--- src/rtl/mult32x32_if.sv ---
// Operand/result bundle for the iterative 32x32 multiplier.
// The master issues start with operands; the slave reports busy and the product.
interface mult32x32_if;
    logic        start;
    logic [31:0] a;
    logic [31:0] b;
    logic        busy;
    logic [63:0] product;

    modport master (
        output start,
        output a,
        output b,
        input  busy,
        input  product
    );

    modport slave (
        input  start,
        input  a,
        input  b,
        output busy,
        output product
    );
endinterface

--- src/rtl/mult32x32.sv ---
// Unsigned 32x32 multiplier built on one shared 8x16 multiplier.
// Accumulates one shifted partial product per cycle over eight cycles.
module mult32x32 (
    input logic        clk,
    input logic        reset,
    mult32x32_if.slave bus
);
    typedef enum logic [3:0] {
        StIdle,
        StA0B0,
        StA1B0,
        StA2B0,
        StA3B0,
        StA0B1,
        StA1B1,
        StA2B1,
        StA3B1
    } state_e;

    state_e      state_q, state_d;
    logic [31:0] a_q, a_d;
    logic [31:0] b_q, b_d;
    logic [63:0] product_q, product_d;

    logic [1:0]  byte_idx;
    logic        half_idx;
    logic [7:0]  a_byte;
    logic [15:0] b_half;
    logic [23:0] partial;
    logic [5:0]  shamt;
    logic [63:0] addend;

    // Operand slice selection for the current partial product.
    always_comb begin
        byte_idx = 2'd0;
        half_idx = 1'b0;
        unique case (state_q)
            StA0B0:  begin byte_idx = 2'd0; half_idx = 1'b0; end
            StA1B0:  begin byte_idx = 2'd1; half_idx = 1'b0; end
            StA2B0:  begin byte_idx = 2'd2; half_idx = 1'b0; end
            StA3B0:  begin byte_idx = 2'd3; half_idx = 1'b0; end
            StA0B1:  begin byte_idx = 2'd0; half_idx = 1'b1; end
            StA1B1:  begin byte_idx = 2'd1; half_idx = 1'b1; end
            StA2B1:  begin byte_idx = 2'd2; half_idx = 1'b1; end
            StA3B1:  begin byte_idx = 2'd3; half_idx = 1'b1; end
            default: begin byte_idx = 2'd0; half_idx = 1'b0; end
        endcase
    end

    assign a_byte  = a_q[{byte_idx, 3'b000} +: 8];
    assign b_half  = b_q[{half_idx, 4'b0000} +: 16];
    assign partial = a_byte * b_half;
    assign shamt   = {1'b0, byte_idx, 3'b000} + {1'b0, half_idx, 4'b0000};
    assign addend  = {40'd0, partial} << shamt;

    always_comb begin
        state_d   = state_q;
        a_d       = a_q;
        b_d       = b_q;
        product_d = product_q;
        unique case (state_q)
            StIdle: begin
                if (bus.start) begin
                    a_d       = bus.a;
                    b_d       = bus.b;
                    product_d = 64'd0;
                    state_d   = StA0B0;
                end
            end
            StA0B0:  state_d = StA1B0;
            StA1B0:  state_d = StA2B0;
            StA2B0:  state_d = StA3B0;
            StA3B0:  state_d = StA0B1;
            StA0B1:  state_d = StA1B1;
            StA1B1:  state_d = StA2B1;
            StA2B1:  state_d = StA3B1;
            StA3B1:  state_d = StIdle;
            default: state_d = StIdle;
        endcase
        if (state_q != StIdle) begin
            product_d = product_q + addend;
        end
    end

    always_ff @(posedge clk) begin
        if (reset) begin
            state_q   <= StIdle;
            a_q       <= 32'd0;
            b_q       <= 32'd0;
            product_q <= 64'd0;
        end else begin
            state_q   <= state_d;
            a_q       <= a_d;
            b_q       <= b_d;
            product_q <= product_d;
        end
    end

    assign bus.busy    = (state_q != StIdle);
    assign bus.product = product_q;
endmodule

--- src/flat_wrapper.sv ---
// flat-port wrapper written by rule: the top's interface ports become plain ports
module mult32x32_flat 
  (clk, reset, bus_start, bus_a, bus_b, bus_busy, bus_product);
  mult32x32_if bus_i ();
  input logic clk;
  input logic reset;
  input wire logic [$bits(bus_i.start)-1:0] bus_start;
  input wire logic [$bits(bus_i.a)-1:0] bus_a;
  input wire logic [$bits(bus_i.b)-1:0] bus_b;
  output wire logic [$bits(bus_i.busy)-1:0] bus_busy;
  output wire logic [$bits(bus_i.product)-1:0] bus_product;
  assign bus_i.start = bus_start;
  assign bus_i.a = bus_a;
  assign bus_i.b = bus_b;
  assign bus_busy = bus_i.busy;
  assign bus_product = bus_i.product;
  mult32x32 u_core (.clk(clk), .reset(reset), .bus(bus_i));
endmodule
--- config.mk ---
export PLATFORM = asap7
export DESIGN_NAME = mult32x32_flat
export DESIGN_NICKNAME = d
export VERILOG_FILES = /design/src/rtl/mult32x32_if.sv /design/src/rtl/mult32x32.sv /design/src/flat_wrapper.sv
export SDC_FILE = /design/constraint.sdc
export NUM_CORES = 1
export LEC_CHECK = 0
export CAP_MARGIN = 10
export CORE_ASPECT_RATIO = 2
export CORE_MARGIN = 0.5
export CORE_UTILIZATION = 35
export CORNER = TC
export CTS_BUF_LIST = BUFx8_ASAP7_75t_R
export CTS_CLUSTER_DIAMETER = 5
export DETAILED_ROUTE_END_ITERATION = 8
export DONT_BUFFER_PORTS = 1
export SLEW_MARGIN = 20
export SYNTH_ARGS = -nofsm -noshare
export SYNTH_HDL_FRONTEND = slang
export SYNTH_SLANG_ARGS = --single-unit
--- constraint.sdc ---
# times in ps, capacitances in fF
create_clock -name clk -period 1605 [get_ports clk]
set_input_delay 160.5 -clock clk [delete_from_list [all_inputs] [get_ports clk]]
set_output_delay 160.5 -clock clk [all_outputs]
set_load 10 [all_outputs]
* Word-level counts from Yosys, hierarchy flattened *
Memory sizes are Yosys's and may differ from the RTL's. A register that Yosys moved wholly into a read port is not among the register bits.
Cells that the tools add are included.

cells by class
  add/subtract/negate cells = 2
  multipliers = 1
  divide/modulo/power cells = 0
  order comparisons = 0
  equal/unequal tests = 8
  shift operators = 3
  multiplexer cells = 7
  bitwise operators = 0
  reduce and logical (&&, ||, !) cells = 6

operators with widths
  kind                  count
  $mux W64              3
  $add A64 B64 Y64      1
  $shl A24 B6 Y64       1
  $pmux W4 S8           1
  $shiftx A32 B6 Y16    1
  $shiftx A32 B6 Y8     1
  $mul A8 B16 Y24       1
  $eq A4 B3 Y1 const B  4
  $mux W4               3
  $eq A4 B2 Y1 const B  2
  $add A5 B5 Y6         1
  $eq A4 B1 Y1 const B  1
  $logic_not A4 Y1      1
  $reduce_and A2 Y1     2
  $reduce_bool A2 Y1    2
  $reduce_bool A4 Y1    1
  $ne A2 B2 Y1 const B  1

word-level totals
  bits in registers = 132
  bits in latches = 0
  RAM bits = 0
  bits in read-only memories = 48
  output and inout bits = 65
  word-level logic and storage cells = 32
  memories kept = 1

memories
  name             words  bits a word  rd ports  clocked after Yosys merged registers in  wr ports  RTL line         source
  (no name shown)  16     3            1         1                                        0         mult32x32.sv:37  unique case (state_q)

* Logic depth before layout (Yosys ltp) *
Gate-level depths: netlist of run 1.

  word-level depth = 5
  gate-level depth with buffers = 38
  mapped depth without buffers = 31

* Least setup slack after synthesis of run 1 *
Ideal clock, no wire load.

  kind = reg-to-reg
  start point = register, netlist name u_core.byte_idx[0]
  end point = register u_core.product_q[45], in the netlist u_core.bus.product[45]
  setup time = 21.1 ps
  arrival = 1251.7 ps
  path slack = 332.2 ps
  cell stages (with the launch flop) = 35
  buffers on the path = 7
  clock period less this slack = 1272.8 ps
  cell sequence = DFFHQNx1 -> BUFx2 -> BUFx2 -> BUFx2 -> BUFx2 -> BUFx2 -> BUFx2 -> OA211x2 -> NOR2x1 -> BUFx2 -> NOR2x1 -> FAx1 -> INVx1 -> FAx1 -> INVx1 -> FAx1 -> INVx1 -> FAx1 -> OA211x2 -> OR5x1 -> OA211x2 -> AO21x1 -> OA211x2 -> AOI221x1 -> XNOR2x2 -> OR2x2 -> INVx1 -> OA211x2 -> AOI21x1 -> OR4x1 -> NAND2x1 -> AO211x2 -> XNOR2x2 -> OA211x2 -> AOI21x1

between the ends
  cells in the longest elaborated chain, start to end = 5

RTL lines
  item                  RTL line         source
  $shiftx A32 B6 Y8     mult32x32.sv:50  assign a_byte = a_q[{byte_idx, 3'b000} +: 8];
  $mul A8 B16 Y24       mult32x32.sv:52  assign partial = a_byte * b_half;
  $shl A24 B6 Y64 (*)   mult32x32.sv:54  assign addend = {40'd0, partial} << shamt;
  $add A64 B64 Y64 (*)  mult32x32.sv:81  product_d = product_q + addend;
  $mux W64 (*)          mult32x32.sv:80  if (state_q != StIdle) begin
  end signal, assigned  mult32x32.sv:95  product_q <= product_d;
  end, declared         mult32x32.sv:23  logic [63:0] product_q, product_d;

Every way passes the cells marked *; elsewhere a longest branch is shown, timed or not.
A chain may end at the register's enable or synchronous reset.

* Worst setup path after layout of run 1 *
  start point = register, netlist name u_core.byte_idx[0]
  end point = register u_core.product_q[56], in the netlist u_core.bus.product[56]

between the ends
  cells in the longest elaborated chain, start to end = 5

RTL lines
  item                  RTL line
  $shiftx A32 B6 Y8     mult32x32.sv:50
  $mul A8 B16 Y24       mult32x32.sv:52
  $shl A24 B6 Y64 (*)   mult32x32.sv:54
  $add A64 B64 Y64 (*)  mult32x32.sv:81
  $mux W64 (*)          mult32x32.sv:80

Marks and branches as above.

==> impl_summary.txt, run 1 <==
----------------------------------------------------
[STA]
  RSZ-0062 raised after global routing ... false
  Worst slew margin relative to its limit ... 24.5%
  Number of max-slew violations in the final report ... 0
  Setup violations, final ... 0
  Maximum clock rate ... 705 MHz
  Worst-margin pin slew ... 242 ps
  TNS Setup ... 0 ps
  Worst clock skew on the final layout ... between 6 and 7 ps
  Crit share post-route ... 88.4%
  Clock period minus final worst setup slack ... 1418 ps
  Final hold viol count ... 0

[Global route]
  First-pass GRT wire length ... 9890 µm
  Overflow left after global routing ... 0
  Number of global-route vias before repair ... approximately 17,000
  Pin count of the biggest net entering global routing ... roughly 120
  GR Util All Layers ... under 10%

[Setup path]
  Top cell by count, worst path ... FAx1
  Capturing element type of the critical path ... register
  Number of buffers and inverters on the critical path ... 4
  Critical path peak fanout ... 56
  Slowest stage cell, crit path ... FAx1
  Critical path data arrival time ... 1473 ps
  Cell class contributing the biggest share of worst-path delay ... compound AO/OA/AOI/OAI gates
  Worst setup path category ... register to register
  Delay of the slowest cell on the worst path ... 170 ps
  Kind of start point of the critical path ... register
  Register-to-register setup slack ... 187 ps
  Req. time, crit path ... 1659 ps

[Floorplanning]
  Number of placement rows ... approximately 140
  Vert. Die Dim ... around 39 µm
  Width of the die ... between 20 and 25 µm
  Initial core utilization ... 35.1%
  Die area ... 797 µm²
  Num ports ... around 130
  Core region area ... between 700 and 800 µm²

[Detailed routing]
  Number of remaining DRC errors ... 0
  Number of routed nets with antenna violations ... 0
  Vias per inst ... 8.13
  DR vias ... 19,700
  1st-pass router iterations ... 4
  Drt initial violations ... 433
  Total wirelength of the detailed-routed design ... 6660 µm
  Average wire length per cell after detail routing ... 2.74 µm

[Finish]
  Count of nets after finishing ... 2,283
  Leading cell types in the layout, fill and taps excluded ... INVx1 (252), NOR2x1 (170), NAND2x1 (169)
  Most common cell after layout, fill and taps aside ... INVx1
  Fraction of layout instances using a drive strength above 1 ... a little over a third
  Layout overhead on the synthesized area ... 1.60%
  Number of antenna repair diodes ... 0
  Fill cell instance count of the final layout ... about 3,600

[Power and ir drop]
  Reported leakage power ... between 200 and 250 nW
  Peak supply drop ... roughly 1.2 mV
  Total power consumption of the routed design ... 0.000728 W
  Power density over cell area ... 2770 mW/mm²

[Clocking]
  Setup bufs post-CTS ... 0
  Level count of the clock H-tree ... 4
  Total of cells resized after clock tree synthesis ... 0
  Clock tree from TritonCTS ... built
  Register clock-pin slew on the reported worst setup and hold paths ... between 15 and 20 ps
  Total number of clock tree sinks ... 135
  Clock root buffer master ... BUFx8
  Deepest clock path buffer count ... 2
  Number of buffers inserted for hold repair after clock tree synthesis ... 0
  Number of buffers inserted during clock tree synthesis ... 17
  Clock latency on the worst-skew pair ... 70 ps

[Logic synthesis]
  Most used flip-flop cell after synthesis ... DFFHQNx1
  Avg Inst Size Synth ... 0.116 µm²
  Post-synthesis sequential area ratio ... between 15 and 20%
  Count of state elements after synthesis ... 135
  Portion of synthesized cell area occupied by the leading cell type ... 15.2%
  Cells after Synth ... between 2,000 and 2,500
  Count of cell types in the netlist ... 51
  Mapped Area ... 258 µm²
  Net count after synthesis ... 2,381
  Async set or reset register ratio after synthesis ... 0%
  Post-synth top area cell ... DFFHQNx1
  Leading post-synthesis cells by cell area ... DFFHQNx1 (15%), XNOR2x2 (7.4%), FAx1 (6.7%)
  Synthesis warning total ... 1

[Run status]
  Result of the run ... complete, no violations

[Placement]
  Placed wire-length estimate after detailed placement ... roughly 5200 µm
  Routability congestion estimate from global placement ... 0.599
  Count of port buffers added during placement ... 0

[Run]
  Max-cap violations ... 0

[Min path]
  Type of the worst min-delay path ... register to register

----------------------------------------------------
[final timing paths]
| kind | from | to | cells after the start |
|---|---|---|---|
| min reg2reg | u_core.bus.product[50]$_SDFFE_PP0P_ | u_core.bus.product[50]$_SDFFE_PP0P_ | 1 |
| max reg2reg | u_core.byte_idx[0]$_DFF_P_ | u_core.bus.product[56]$_SDFFE_PP0P_ | 27 |
| max | u_core.byte_idx[0]$_DFF_P_ | u_core.bus.product[56]$_SDFFE_PP0P_ | 27 |
| min | u_core.bus.product[50]$_SDFFE_PP0P_ | u_core.bus.product[50]$_SDFFE_PP0P_ | 1 |
[cell usage after synthesis (18+ instances only)]
| library cell | number |
|---|---|
| INVx1 | 254 |
| NOR2x1 | 170 |
| NAND2x1 | 169 |
| DFFHQNx1 | 135 |
| OA211x2 | 126 |
| OA21x2 | 119 |
| XNOR2x2 | 119 |
| AND2x2 | 113 |
| AO21x1 | 111 |
| BUFx2 | 111 |
| OR2x2 | 93 |
| FAx1 | 85 |
| OR3x1 | 83 |
| AND3x1 | 67 |
| OAI21x1 | 61 |
| MAJx2 | 59 |
| OR4x1 | 43 |
| AOI21x1 | 42 |
| XOR2x2 | 38 |
| AND4x1 | 26 |
| AOI211x1 | 18 |
[routing by layer]
layer  track usage, %  part of all wire [%]  wire, µm  up-vias
M2               23.6                    38      2560    11200
M7                  0                     0         0        -
M1                  -                     -         -     7240
M4               3.21                    11       721       95
M5               1.64                   1.6       109        0
M3               20.0                    49      3270     1233
M6                  0                     0         0        0
[metrics by stage]
stage	std cells	instance area [µm²]	utilization, %	hold slack, ps	setup WS (ps)
final	2427	262	35.7	58.9	187
after global routing	2427	262	35.7	62.4	126
after CTS	2424	262	35.6	59.8	201
after detailed placement	2393	257	35.0	59.6	199
after global placement	2391	257	35.0	59.0	207
after floorplan	2229	258	-	55.8	332
[power by group]
part / internal (W) / total [W] / switching [W] / leakage [nW]
Sequential: 0.000126 / 0.000145 / 0.0000188 / 30.3
Combinational: 0.000203 / 0.000496 / 0.000293 / 206
Clock: 0.0000403 / 0.0000868 / 0.0000465 / 5.56
Total: 0.000370 / 0.000728 / 0.000358 / 242
[cell families (layout without fill, tap and decap cells)]
| family | Yosys count | count (layout) | synth area share (%) |
|---|---|---|---|
| compound gates | 590 | 590 | 27.5 |
| xor+xnor | 170 | 170 | 10.6 |
| fa+ha+maj | 144 | 144 | 9.71 |
| buf+inv | 384 | 298 | 8.23 |
| flops | 135 | 135 | 15.2 |
| simple gates | 806 | 806 | 28.6 |
[state kept, by name (all words and copies together) (netlist names)]
name                flops
u_core.a_q             32
u_core.state_q          4
u_core.byte_idx         2
u_core.half_idx         1
u_core.bus.product     64
u_core.b_q             32
[layout make-up]
| class | count | area, µm² | share of cell area (%) |
|---|---|---|---|
| flip-flops and latches | 135 | 39.4 | 15.0 |
| clock inverters | 14 | 1.47 | 0.561 |
| inverters | 256 | 11.3 | 4.30 |
| multi-input cells | 1710 | 198 | 75.3 |
| repair buffers | 11 | 1.34 | 0.511 |
| clock buffers | 17 | 2.97 | 1.13 |
| well taps | 284 | 8.28 | 3.16 |
No activity file was read; power rests on OpenSTA's default activity.
==> inputs of run 2 (changes only) <==
Settings changed: ABC_AREA from default to 1, CORE_ASPECT_RATIO 2 to default, HOLD_SLACK_MARGIN from default to 12.0.
==> run 2 against run 1 <==
Net effect:
- sequential power down 14%
- count of clock-buffer cells in the layout rose by 1
- sequential share of layout area up 0.63 points
- register-to-register slack improved by 110 ps
- worst hold slack worse by 3.3 ps
- setup slack improved by 110 ps
- die area decreased by 5.4%
- routed wire length down 11%
- power down 33%
- clock power rose by 0.7%
- critical path depth is 14 higher
- global-route usage fell by 0.32 points
- critical path type unchanged
- largest cell class unchanged
- largest power group unchanged
==> impl_summary.txt, run 2 <==
----------------------------------------------------
[Run status]
  Result of the run ... complete, no violations

[Logic synthesis]
  Most used flip-flop cell after synthesis ... DFFHQNx1
  Avg Inst Size Synth ... around 0.11 µm²
  Most frequently used cell type in the post-synthesis netlist ... INVx1
  Commonest cells post-synth ... INVx1 (396), NAND2x1 (303), NOR2x1 (253)
  Mapped Area ... 245 µm²
  Area share of and/or/nand/nor cells after synthesis ... 33.8%
  Async set or reset register ratio after synthesis ... 0%
  Count of cell types in the netlist ... 39
  Post-synthesis sequential area ratio ... 16.1%
  Net count after synthesis ... 2,460
  Synthesis warning total ... 1
  Leading post-synthesis cells by cell area ... DFFHQNx1 (16%), NAND2x1 (11%), NOR2x1 (9.0%)
  Portion of synthesized cell area occupied by the leading cell type ... between 10% and 20%
  Adder and majority gate portion of the synthesized area ... 7.35%
  Count of state elements after synthesis ... 135
  Main combinational cell family by area after synthesis ... simple AND/OR/NAND/NOR gates
  Post-synth top area cell ... DFFHQNx1
  Compound-gate portion of the synthesized area ... 27.4%
  Synthesized-area fraction occupied by xor and xnor cells ... 5.27%
  Cells after Synth ... approximately 2,300

[Min path]
  Number of cells on the worst hold path ... 1
  Type of the worst min-delay path ... register to register

[Power and ir drop]
  Peak supply drop ... 0.677 mV
  Total power consumption of the routed design ... 0.000486 W
  Reported leakage power ... 234 nW
  Power density over cell area ... 1930 mW/mm²

[STA]
  Worst-margin pin slew ... 223 ps
  Clock period minus final worst setup slack ... 1311 ps
  Min Hold Slack ... between 50 and 60 ps
  Final hold viol count ... 0
  RSZ-0062 raised after global routing ... false
  TNS Setup ... 0 ps
  Setup violations, final ... 0
  Crit share post-route ... 81.7%
  Maximum clock rate ... about 760 MHz
  Worst slew margin relative to its limit ... 30.3%
  Number of max-slew violations in the final report ... 0
  Worst clock skew on the final layout ... 8.63 ps

[Finish]
  Multi-input logic area ... 181 µm²
  Fraction of layout instances using a drive strength above 1 ... 22.3%
  Most common cell after layout, fill and taps aside ... INVx1
  Final Cell Area ... around 250 µm²
  FF/Latch Area ... 39.4 µm²
  Layout overhead on the synthesized area ... 2.83%
  Number of antenna repair diodes ... 0
  Leading cell types in the layout, fill and taps excluded ... INVx1 (395), NAND2x1 (303), NOR2x1 (253)
  Count of nets after finishing ... approximately 2,400
  Flip-flop count of the largest register, all copies and words added ... 64
  Fill cell instance count of the final layout ... 3,470

[Run]
  Max-cap violations ... 0

[Clocking]
  Clock tree from TritonCTS ... built
  Total of cells resized after clock tree synthesis ... 0
  Total number of clock tree sinks ... 135
  Number of buffers inserted for hold repair after clock tree synthesis ... 0
  Number of buffers inserted during clock tree synthesis ... 17
  Register clock-pin slew on the reported worst setup and hold paths ... 18 ps
  Clock latency on the worst-skew pair ... 73 ps
  Setup bufs post-CTS ... 0
  Deepest clock path buffer count ... 2
  Level count of the clock H-tree ... 4
  Clock root buffer master ... BUFx8

[Global route]
  Overflow left after global routing ... 0
  Number of global-route vias before repair ... 16,700
  Pin count of the biggest net entering global routing ... between 100 and 150
  GR Util All Layers ... 9.63%
  First-pass GRT wire length ... 9160 µm

[Floorplanning]
  Core region area ... between 600 and 700 µm²
  Num ports ... 132
  Number of placement rows ... 97
  Die area ... roughly 750 µm²
  Width of the die ... 27.4 µm
  Initial core utilization ... between 30 and 40%
  Vert. Die Dim ... 27.4 µm

[Detailed routing]
  1st-pass router iterations ... 4
  Drt initial violations ... 396
  Vias per inst ... 7.18
  Average wire length per cell after detail routing ... 2.35 µm
  DR vias ... around 18,000
  Number of remaining DRC errors ... 0
  Total wirelength of the detailed-routed design ... 5900 µm
  Number of routed nets with antenna violations ... 0

[Setup path]
  Capturing element type of the critical path ... register
  Reg2Reg Depth ... 41
  Critical path data arrival time ... between 1000 and 1500 ps
  Kind of start point of the critical path ... register
  Req. time, crit path ... 1656 ps
  Number of buffers and inverters on the critical path ... 9
  Worst setup path category ... register to register
  Top cell by count, worst path ... INVx1
  Number of cells on the critical path ... approximately 40
  Critical path peak fanout ... 52
  Delay of the slowest cell on the worst path ... between 80 and 90 ps
  Slowest stage cell, crit path ... BUFx3
  Cell class contributing the biggest share of worst-path delay ... simple AND/OR/NAND/NOR gates

[Placement]
  Placed wire-length estimate after detailed placement ... 4960 µm
  Routability congestion estimate from global placement ... between 0.6 and 0.7
  Count of port buffers added during placement ... 0
  Cell area after placement ... 246 µm²

----------------------------------------------------
run 2: changes by cell type in the layout (fill, tap and decap cells not counted), moves of 26 or more:
cell and delta:
OR2x2 -65, NAND2x1 +134, OR3x1 -56, OR4x1 -42, NOR2x1 +83, XOR2x2 +26
OA21x2 -69, MAJx2 -54, AND2x2 +80, AOI21x1 +142, XNOR2x2 -108, INVx1 +143
OAI21x1 +95, OA211x2 -59
run 2: logic make-up after synthesis:
group	after synthesis
XOR/XNOR	80
AND/OR/NAND/NOR	906
AO/OA/AOI/OAI	610
flip-flops	135
adder cells (fa/ha/maj)	90
buffers and inverters	487
run 2: path summary, 6_finish.rpt:
kind,from,slack (ps),endpoint
worst min-delay path,u_core.state_q[0]$_SDFFE_PP0P_,56,u_core.byte_idx[0]$_DFF_P_
worst max-delay path,u_core.byte_idx[0]$_DFF_P_,294,u_core.bus.product[40]$_SDFFE_PP0P_
worst max register to register,u_core.byte_idx[0]$_DFF_P_,294,u_core.bus.product[40]$_SDFFE_PP0P_
worst min register to register,u_core.state_q[0]$_SDFFE_PP0P_,56,u_core.byte_idx[0]$_DFF_P_
run 2: per-stage QoR:
step / utilization (%) / setup slack, ps / std cells
3_5_place_dp: 35.6 / 307 / 2483
3_3_place_gp: 35.6 / 322 / 2483
6_report: 36.4 / 294 / 2517
5_1_grt: 36.4 / 226 / 2517
4_1_cts: 36.3 / 299 / 2515
2_1_floorplan: - / 409 / 2308
run 2: routing by layer:
| layer | wire (µm) | share of wire (%) | GRT usage (%) |
|---|---|---|---|
| M4 | 650 | 11 | 3.58 |
| M6 | 2 | 0.034 | 0 |
| M3 | 2830 | 48 | 18.8 |
| M5 | 103 | 1.7 | 1.68 |
| M2 | 2310 | 39 | 22.9 |
| M7 | 0 | 0 | 0 |
run 2: layout make-up:
type,count,share of cell area (%)
Clock buffer,18,1.25
Clock inverter,14,0.573
Inverter,410,7.25
Multi-Input combinational cell,1686,71.8
Sequential cell,135,15.6
Tap cell,243,2.81
Timing Repair Buffer,11,0.683
run 2: power by group:
group | internal (W) | leakage [nW] | switching, W
Sequential | 0.000117 | 30.1 | 0.00000784
Combinational | 0.0000998 | 198 | 0.000174
Clock | 0.0000421 | 5.74 | 0.0000454
Total | 0.000258 | 234 | 0.000227
==> inputs of run 3 (changes only) <==
Settings changed: ABC_AREA 1 to 0.
Clock period 1605 ps to 1120 ps, I/O delays scaled along.
==> run 3 against run 2 <==
Net effect:
- setup slack lost 290 ps
- count of clock-buffer cells in the layout is the same
- combinational power grew to 2.9 times the previous value
- power grew 140%
- cell count grew 3.7%
- die area grew 5.3%
==> impl_summary.txt, run 3 (synthesis gave the netlist of run 1 again) <==
----------------------------------------------------
[Detailed routing]
  Routed M3 length ... between 3000 and 4000 µm
  Drt initial violations ... ~470
  Vias per inst ... 8.00
  WL M4 ... 687 µm
  Total wirelength of the detailed-routed design ... 7110 µm
  Number of remaining DRC errors ... 0
  DR vias ... 20,900
  Number of routed nets with antenna violations ... 0
  Average wire length per cell after detail routing ... 2.73 µm
  1st-pass router iterations ... 4
  Length of routed wiring on M2 ... 2640 µm

[Finish]
  Count of nets after finishing ... 2,498
  FF/Latch Area ... between 30 and 40 µm²
  Multi-input logic area ... about 200 µm²
  Fraction of layout instances using a drive strength above 1 ... 42.9%
  Final core utilization ... 38.8%
  Leading cell types in the layout, fill and taps excluded ... INVx1 (250), BUFx3 (200), NAND2x1 (168)
  Flip-flop count of the largest register, all copies and words added ... 64
  Fill cell instance count of the final layout ... 3,574
  Layout overhead on the synthesized area ... 9.87%
  Most common cell after layout, fill and taps aside ... INVx1
  Number of antenna repair diodes ... 0

[Clocking]
  Clock latency on the worst-skew pair ... 76 ps
  Level count of the clock H-tree ... 4
  Register clock-pin slew on the reported worst setup and hold paths ... 19 ps
  Clock tree from TritonCTS ... built
  Deepest clock path buffer count ... 2
  Clock root buffer master ... BUFx8
  Number of buffers inserted during clock tree synthesis ... 17
  Total number of clock tree sinks ... 135

[Floorplanning]
  Number of placement rows ... 100
  Num ports ... 132
  Vert. Die Dim ... ~28 µm
  Width of the die ... 28.2 µm
  Core region area ... 732 µm²
  Die area ... 793 µm²
  Initial core utilization ... 35.3%

[Global route]
  Pin count of the biggest net entering global routing ... 78
  Overflow left after global routing ... 0
  Number of global-route vias before repair ... 18,600
  GR Util All Layers ... between 10% and 20%
  First-pass GRT wire length ... 10,500 µm

[STA]
  Number of max-slew violations in the final report ... 0
  Worst clock skew on the final layout ... 10.8 ps
  TNS Setup ... 0 ps
  RSZ-0062 raised after global routing ... true
  Setup violations, final ... 0
  Clock period minus final worst setup slack ... 1113 ps
  Worst-margin pin slew ... slightly above 200 ps
  Crit share post-route ... about 99%
  Final hold viol count ... 0
  Maximum clock rate ... ~900 MHz
  Worst slew margin relative to its limit ... a little over a third

[Power and ir drop]
  Total power consumption of the routed design ... 0.00115 W
  Reported leakage power ... roughly 280 nW
  Power density over cell area ... just over 4000 mW/mm²
  Peak supply drop ... 1.51 mV

[Setup path]
  Delay of the slowest cell on the worst path ... 79 ps
  Capture instance of the worst register-to-register path ... u_core.bus.product[62]$_SDFFE_PP0P_
  Top cell by count, worst path ... FAx1
  Slowest stage cell, crit path ... FAx1
  Critical path data arrival time ... approximately 1200 ps
  Req. time, crit path ... 1178 ps
  Kind of start point of the critical path ... register
  Register-to-register setup slack ... between 7 and 8 ps
  Reg2Reg Depth ... 30
  Capturing element type of the critical path ... register
  Worst r2r src ... u_core.byte_idx[1]$_DFF_P_
  Critical path peak fanout ... 7
  Worst setup path category ... register to register

[Placement]
  Routability congestion estimate from global placement ... 0.625
  Count of port buffers added during placement ... 0
  Placed wire-length estimate after detailed placement ... between 5000 and 6000 µm

[Min path]
  Type of the worst min-delay path ... input pin to register
  Endpoint with the worst hold slack ... u_core.bus.product[41]$_SDFFE_PP0P_
  Number of cells on the worst hold path ... 1
  Hold wc startpoint ... reset

[Run status]
  Result of the run ... complete, no violations

[Run]
  Max-cap violations ... 0

----------------------------------------------------
## run 3: changes by cell type in the layout (fill, tap and decap cells not counted), moves of 54 or more
cell     change
BUFx3      +192
INVx1      -145
AOI21x1    -142
NAND2x1    -135
XNOR2x2    +108
OAI21x1     -95
NOR2x1      -88
AND2x2      -82
OA21x2      +69
OR2x2       +65
OA211x2     +59
OR3x1       +55
MAJx2       +54
## run 3: repair_timing
item,in CTS,in global routing
endpoints found under the setup margin,31,32
setup buffers,21,62
resized for setup,10,22
gates cloned,1,0
hold buffers,0,0
pin swaps,22,81
## run 3: worst max path at each step
| stage | start | to | slack [ps] | depth (start not counted) |
|---|---|---|---|---|
| 3_5_place_dp | u_core.byte_idx[0]$_DFF_P_ | u_core.bus.product[50]$_SDFFE_PP0P_ | -42 | 30 |
| 4_1_cts | u_core.byte_idx[1]$_DFF_P_ | u_core.bus.product[50]$_SDFFE_PP0P_ | -1 | 29 |
| 3_3_place_gp | u_core.byte_idx[0]$_DFF_P_ | u_core.bus.product[50]$_SDFFE_PP0P_ | -30 | 30 |
| 2_1_floorplan | u_core.byte_idx[0]$_DFF_P_ | u_core.bus.product[62]$_SDFFE_PP0P_ | -37 | 35 |
| 5_1_grt | u_core.byte_idx[1]$_DFF_P_ | u_core.bus.product[62]$_SDFFE_PP0P_ | -24 | 33 |
| 6_report | u_core.byte_idx[1]$_DFF_P_ | u_core.bus.product[62]$_SDFFE_PP0P_ | 7 | 30 |
## run 3: power by group
part	leakage, nW	internal (W)	switching (W)
Combinational	246	0.000361	0.000445
Sequential	30.3	0.000181	0.0000261
Clock	6.28	0.0000627	0.0000735
## run 3: area by class of cell
type / count / share of cell area [%]
Inverter: 256 / 3.99
Sequential cell: 135 / 13.9
Timing Repair Buffer: 226 / 7.46
Tap cell: 251 / 2.58
Clock inverter: 14 / 1.12
Multi-Input combinational cell: 1710 / 69.9
Clock buffer: 18 / 1.11
## run 3: layer usage
metal	up-vias	track usage, %	part of all wire [%]
M6	0	0	0
M5	0	2.58	3.0
M1	7681	-	-
M4	144	3.06	9.7
M7	-	0	0
M2	11800	23.9	37
M3	1259	21.9	50
## run 3: critical path, delay by kind of cell, from the launching register on
family,cells,cell delay [ps]
DFF,1,69
AOI/OAI and AO/OA,13,417
xor gates and xnor gates,3,108
and+or+nand+nor,4,112
adders and majority gates,4,249
buffers and inverters,6,136
## run 3: per-stage QoR
stage / area, µm² / setup slack [ps] / hold WS [ps] / std cells
3_5_place_dp: 269 / -42.0 / 59.8 / 2494
5_1_grt: 284 / -24.3 / 28.7 / 2610
6_report: 284 / 7.33 / 34.1 / 2610
2_1_floorplan: 260 / -37.0 / 55.8 / 2229
3_3_place_gp: 269 / -29.7 / 58.6 / 2494
4_1_cts: 278 / -1.50 / 29.7 / 2548
